File: config.mk
export PLATFORM = ihp-sg13g2
export DESIGN_NAME = subneg_data_mem_resp
export DESIGN_NICKNAME = d
export VERILOG_FILES = /design/src/rtl/subneg_data_mem_resp.sv
export SDC_FILE = /design/constraint.sdc
export NUM_CORES = 2
export LEC_CHECK = 0
export ABC_AREA = 1
export BUFFER_PORTS_ARGS = -buffer_cell sg13g2_buf_2
export CORE_ASPECT_RATIO = 0.5
export CORE_MARGIN = 20
export CORE_UTILIZATION = 61
export DETAILED_ROUTE_END_ITERATION = 10
export PLACE_DENSITY = 0.88
export SETUP_SLACK_MARGIN = 0.15
export SLEW_MARGIN = 30
export SYNTH_ARGS = -nofsm -noshare
export SYNTH_HDL_FRONTEND = slang
export SYNTH_SLANG_ARGS = --single-unit
export TNS_END_PERCENT = 50
File: constraint.sdc
create_clock -name clk -period 1.6 [get_ports clk]
set_input_delay 0 -clock clk [delete_from_list [all_inputs] [get_ports clk]]
set_output_delay 0 -clock clk [all_outputs]
set_load 0.02 [all_outputs]
File: src/rtl/subneg_data_mem_resp.sv
// subneg_data_mem_resp
// Responder end of the SUBNEG core's data-memory request/response interface.
// It services one read or write at a time against an internal word array and
// returns the result through a valid/ready response handshake.
// Optional feature macro: SUBNEG_DATA_MEM_WAIT_EN. When defined, WAIT_CYCLES
// wait states are inserted before every response. When undefined, there is a
// fixed one-cycle response latency and WAIT_CYCLES is ignored.

module subneg_data_mem_resp #(
    parameter int WIDTH       = 8,
    parameter int ADDR_W      = 8,
    parameter int DEPTH       = 256,
    parameter int WAIT_CYCLES = 2
) (
    input  logic              clk,
    input  logic              rst,
    input  logic              req_valid,
    output logic              req_ready,
    input  logic              req_we,
    input  logic [ADDR_W-1:0] req_addr,
    input  logic [WIDTH-1:0]  req_wdata,
    output logic              rsp_valid,
    input  logic              rsp_ready,
    output logic [WIDTH-1:0]  rsp_rdata,
    output logic              rsp_err
);

    // Index width for the implemented words. The address range check is done
    // one bit wider, so DEPTH == 2**ADDR_W does not overflow.
    localparam int IDX_W = (DEPTH > 1) ? $clog2(DEPTH) : 1;
    localparam logic [ADDR_W:0] DEPTH_W = (ADDR_W + 1)'(DEPTH);

    typedef enum logic [1:0] {
        IDLE,
        WAIT,
        RESP
    } state_t;

    state_t state_q, state_d;
    logic              req_ready_q, req_ready_d;
    logic              rsp_valid_q, rsp_valid_d;
    logic [WIDTH-1:0]  rsp_rdata_q, rsp_rdata_d;
    logic              rsp_err_q, rsp_err_d;
    logic              we_q, we_d;
    logic [ADDR_W-1:0] addr_q, addr_d;

`ifdef SUBNEG_DATA_MEM_WAIT_EN
    localparam int CNT_W = (WAIT_CYCLES > 1) ? $clog2(WAIT_CYCLES) : 1;
    logic [CNT_W-1:0] cnt_q, cnt_d;
`endif

    logic [WIDTH-1:0] mem [DEPTH];

    logic accept;
    logic req_in_range;
    logic lat_in_range;
    logic mem_wr;

    assign accept       = (state_q == IDLE) && req_valid && req_ready_q;
    assign req_in_range = {1'b0, req_addr} < DEPTH_W;
    assign lat_in_range = {1'b0, addr_q} < DEPTH_W;
    assign mem_wr       = accept && req_we && req_in_range;

    // Next-state and next-output logic. The response is registered during the
    // first RESP cycle. It then holds until the requester takes it.
    always_comb begin
        state_d     = state_q;
        rsp_valid_d = rsp_valid_q;
        rsp_rdata_d = rsp_rdata_q;
        rsp_err_d   = rsp_err_q;
        we_d        = we_q;
        addr_d      = addr_q;
`ifdef SUBNEG_DATA_MEM_WAIT_EN
        cnt_d       = cnt_q;
`endif
        case (state_q)
            IDLE: begin
                if (accept) begin
                    we_d   = req_we;
                    addr_d = req_addr;
`ifdef SUBNEG_DATA_MEM_WAIT_EN
                    if (WAIT_CYCLES > 0) begin
                        state_d = WAIT;
                        cnt_d   = CNT_W'(WAIT_CYCLES - 1);
                    end else begin
                        state_d = RESP;
                    end
`else
                    state_d = RESP;
`endif
                end
            end
            WAIT: begin
`ifdef SUBNEG_DATA_MEM_WAIT_EN
                if (cnt_q == '0) begin
                    state_d = RESP;
                end else begin
                    cnt_d = cnt_q - 1'b1;
                end
`else
                state_d = RESP;
`endif
            end
            RESP: begin
                if (!rsp_valid_q) begin
                    rsp_valid_d = 1'b1;
                    rsp_err_d   = !lat_in_range;
                    rsp_rdata_d = (lat_in_range && !we_q) ? mem[addr_q[IDX_W-1:0]] : '0;
                end else if (rsp_ready) begin
                    rsp_valid_d = 1'b0;
                    state_d     = IDLE;
                end
            end
            default: begin
                state_d = IDLE;
            end
        endcase
        req_ready_d = (state_d == IDLE);
    end

    // Control and response registers. Reset drops any pending response at once.
    always_ff @(posedge clk or posedge rst) begin
        if (rst) begin
            state_q     <= IDLE;
            req_ready_q <= 1'b0;
            rsp_valid_q <= 1'b0;
            rsp_rdata_q <= '0;
            rsp_err_q   <= 1'b0;
            we_q        <= 1'b0;
            addr_q      <= '0;
`ifdef SUBNEG_DATA_MEM_WAIT_EN
            cnt_q       <= '0;
`endif
        end else begin
            state_q     <= state_d;
            req_ready_q <= req_ready_d;
            rsp_valid_q <= rsp_valid_d;
            rsp_rdata_q <= rsp_rdata_d;
            rsp_err_q   <= rsp_err_d;
            we_q        <= we_d;
            addr_q      <= addr_d;
`ifdef SUBNEG_DATA_MEM_WAIT_EN
            cnt_q       <= cnt_d;
`endif
        end
    end

    // Word array. A write commits at the accept edge. Reset does not clear it.
    always_ff @(posedge clk) begin
        if (mem_wr) begin
            mem[req_addr[IDX_W-1:0]] <= req_wdata;
        end
    end

    assign req_ready = req_ready_q;
    assign rsp_valid = rsp_valid_q;
    assign rsp_rdata = rsp_rdata_q;
    assign rsp_err   = rsp_err_q;

endmodule

==> metrics <==
antenna violations before repair=2; setup-violating endpoint count in the final report=2043; worst skew pair latency=0.48 ns; P per Cell Area=746.8 nW/um^2; Tap Count=0; DP Cell Count=between 15000 and 20000; Power Total=177.7 mW; count of different cell masters after synthesis=25; peak supply drop=25.98 mV; vias per cell=8.085; mean post-synth cell area=16.50 um^2; Post-Route WL=743100 um; CTS tree=built; IO buf count=30; fin area=238000 um^2; largest net degree at the start of global routing=17; max-slew violation count=0; first-pass GRT wire length=approximately 830000 um; wire per inst=roughly 47 um; Vias=126500; mux contribution to synthesized area=0%; Tot GR Track Use=18.64%; complex-gate fraction of the synthesized area=12.63%; Worst Tran Pin Value=0.6846 ns; placed cell areas=212200 um^2; largest family of logic cells by synthesized area=simple AND/OR/NAND/NOR gates; vias in the first global route=102600; Pre-antenna DRT Iters=6; CTS buffer count=340; Setup WS pre-CTS=-0.6916 ns; Setup crit start kind=flop; clock transition at the registers of the reported paths=0.03 ns; Mapped Cells=~12000; proportion of layout cells with a drive suffix above 1=around 14%; max-fanout violation count=1; FF+latch count, synth=~2100; maximum buffer depth of the clock tree=4; CP required=roughly 1.9 ns; fmax=0.3694 GHz; HPWL Detailed=336800 um; Synth Warn #=1; peak fanout along the critical path=8; post-synthesis sequential area ratio=50.47%; clk_skew=0.02651 ns; worst hold slack=approximately 0.15 ns; CTS root buffer=buf_16; CTS Sinks=roughly 2100; Hold Vio Cnt, Final=0; full die area=about 380000 um^2; Final #Nets=approximately 16000; simple-gate share of the synthesized area=a little under a quarter; Initial Util=just over 60%; min Tclk post-route=2.707 ns; relative max-transition margin=approximately 73%; Die Y=445.6 um; leak pwr=just under 8000 nW; DRC viols=0; Final Util=73.27%; Area Overhead vs Synth=18.57%; die width=roughly 850 um; xor and xnor area share after synthesis=0%; Layout Cells excl Fill=between 15000 and 20000; GP Congestion=0.5010; setup TNS=-421.09 ns; Boundary Pins=32; Placeable Area=324800 um^2; crit path kind=reg -> reg; Max-Cap Viols=0; fin crit share=169.2%; Critical Path Sink Type=flop; initial drt markers=22560; outcome=finished with violations; # rows=about 110; failing checks=fanout limit, setup timing; RSZ-0062 raised after global routing=yes; GRT overflow=0; fin worst setup slack=-1.107 ns; HP Class=in -> reg; H-tree Lvls=6; Cell Area, Synth=200700 um^2; CP Data Arrival Time=3.04 ns; post-route ant nets=0
==> cells in the mapped netlist <==
| cell | count | share of area (%) |
|---|---|---|
| inv_4 | 1 | 0.0054 |
| tiehi | 1 | 0.0036 |
| inv_1 | 474 | 1.3 |
| buf_8 | 533 | 6.3 |
| tielo | 1 | 0.0036 |
| nor2_2 | 4 | 0.022 |
| nand2_2 | 166 | 0.90 |
| nand3b_1 | 198 | 1.3 |
| nor3_2 | 14 | 0.11 |
| buf_2 | 72 | 0.33 |
| dfrbpq_1 | 2068 | 50 |
| buf_16 | 145 | 3.3 |
| nor3_1 | 50 | 0.23 |
| buf_4 | 297 | 2.1 |
| nand2b_1 | 649 | 2.9 |
| o21ai_1 | 2394 | 11 |
| a21o_1 | 5 | 0.032 |
| buf_1 | 241 | 0.87 |
| and3_1 | 1 | 0.0063 |
| a21oi_1 | 393 | 1.8 |
| nor2b_1 | 5 | 0.023 |
| nand3_1 | 1264 | 5.7 |
| nor2_1 | 289 | 1.0 |
| nand2_1 | 2896 | 10 |
| inv_2 | 3 | 0.011 |
==> worst max-delay path, stage by stage (launching register included) <==
cell      delay (ns)
dfrbpq_2        0.23
buf_8           0.11
inv_16          0.04
buf_2           0.08
buf_8           0.10
buf_8           0.10
buf_1           0.19
nand2b_1        0.15
nand2_1         0.12
nand2_1         0.20
nand2_1         0.12
nand3_1         0.28
nand3_1         0.13
nand2_1         0.14
nand2_1         0.07
nand2_1         0.12
nand2_1         0.09
nand3_1         0.14
nand3_1         0.10
nand2_1         0.07
==> logic make-up after synthesis <==
family	Yosys count
flops	2068
buf+inv	1766
other cells	2
simple gates	5536
compound gates	2792
==> sequential cells by signal, summed over array words and instances (netlist names) <==
name and count:
mem 2048, req_ready 1, rsp_rdata 8, state_q 1, rsp_valid 1, we_q 1, addr_q 8
==> routing by layer <==
layer	vias up	wire length [um]	global-route usage (%)
Metal5	-	20420	0.2420
Metal4	2621	203600	6.327
Metal3	20640	257700	26.17
Metal2	56830	261300	44.24
Metal1	46450	-	-
==> cell usage in the layout (no fill, tap or decap) <==
| master | n |
|---|---|
| nand2_1 | 2632 |
| o21ai_1 | 2394 |
| dfrbpq_1 | 2063 |
| tiehi | 2048 |
| nand3_1 | 1264 |
| buf_1 | 989 |
| nand2b_1 | 648 |
| buf_8 | 478 |
| buf_2 | 475 |
| inv_1 | 473 |
| nand2_2 | 430 |
| buf_16 | 423 |
| a21oi_1 | 383 |
| buf_4 | 343 |
| nor2_1 | 287 |
| nand3b_1 | 198 |
| nor3_1 | 47 |
| nor3_2 | 17 |
| dlygate4sd3_1 | 15 |
| a21oi_2 | 10 |
| nor2_2 | 6 |
| a21o_1 | 5 |
| nor2b_1 | 5 |
| dfrbpq_2 | 5 |
| antennanp | 3 |
| inv_4 | 3 |
| inv_2 | 2 |
| inv_16 | 1 |
| and3_1 | 1 |
| nand2b_2 | 1 |
| tielo | 1 |
==> final timing paths <==
| path | end | start | cells past startpoint | slack (ns) |
|---|---|---|---|---|
| hold / removal | mem[199][4]$_DFFE_PP_ | req_wdata[4] | 4 | 0.15 |
| hold reg to reg | mem[49][4]$_DFFE_PP_ | mem[49][4]$_DFFE_PP_ | 2 | 0.29 |
| setup / recovery | rsp_rdata[6]$_DFFE_PP0P_ | addr_q[2]$_DFFE_PP0P_ | 19 | -1.11 |
| min in group asynchronous | addr_q[4]$_DFFE_PP0P_ | rst | 3 | 0.47 |
| setup reg to reg | rsp_rdata[6]$_DFFE_PP0P_ | addr_q[2]$_DFFE_PP0P_ | 19 | -1.11 |
| max in group asynchronous | rsp_rdata[7]$_DFFE_PP0P_ | rst | 4 | 0.76 |
==> report_power, final <==
part           total, mW  switching, mW  internal, mW
logic               53.8           35.2          18.7
registers           72.7          0.835          71.8
clock network       51.2           19.4          31.8
total                178           55.4           122
==> cell type report <==
class,count,area (um^2)
Fill cell,10220,86840
Sequential cell,2068,101300
Clock inverter,1,10.89
Multi-Input combinational cell,8328,71970
Antenna cell,3,16.33
Tie cell,2049,14870
Clock buffer,349,15830
Inverter,478,2645
Timing Repair Buffer,2374,31340
==> timing repair <==
item	4_1_cts	5_1_grt
cloned	0	0
pin swaps	88	147
resized for setup	675	551
hold buffers	15	0
setup endpoints to repair	2014	2056
endpoints found under the hold margin	99	0
setup buffers	144	110
Note: power is estimated with default switching activity, not from simulation.
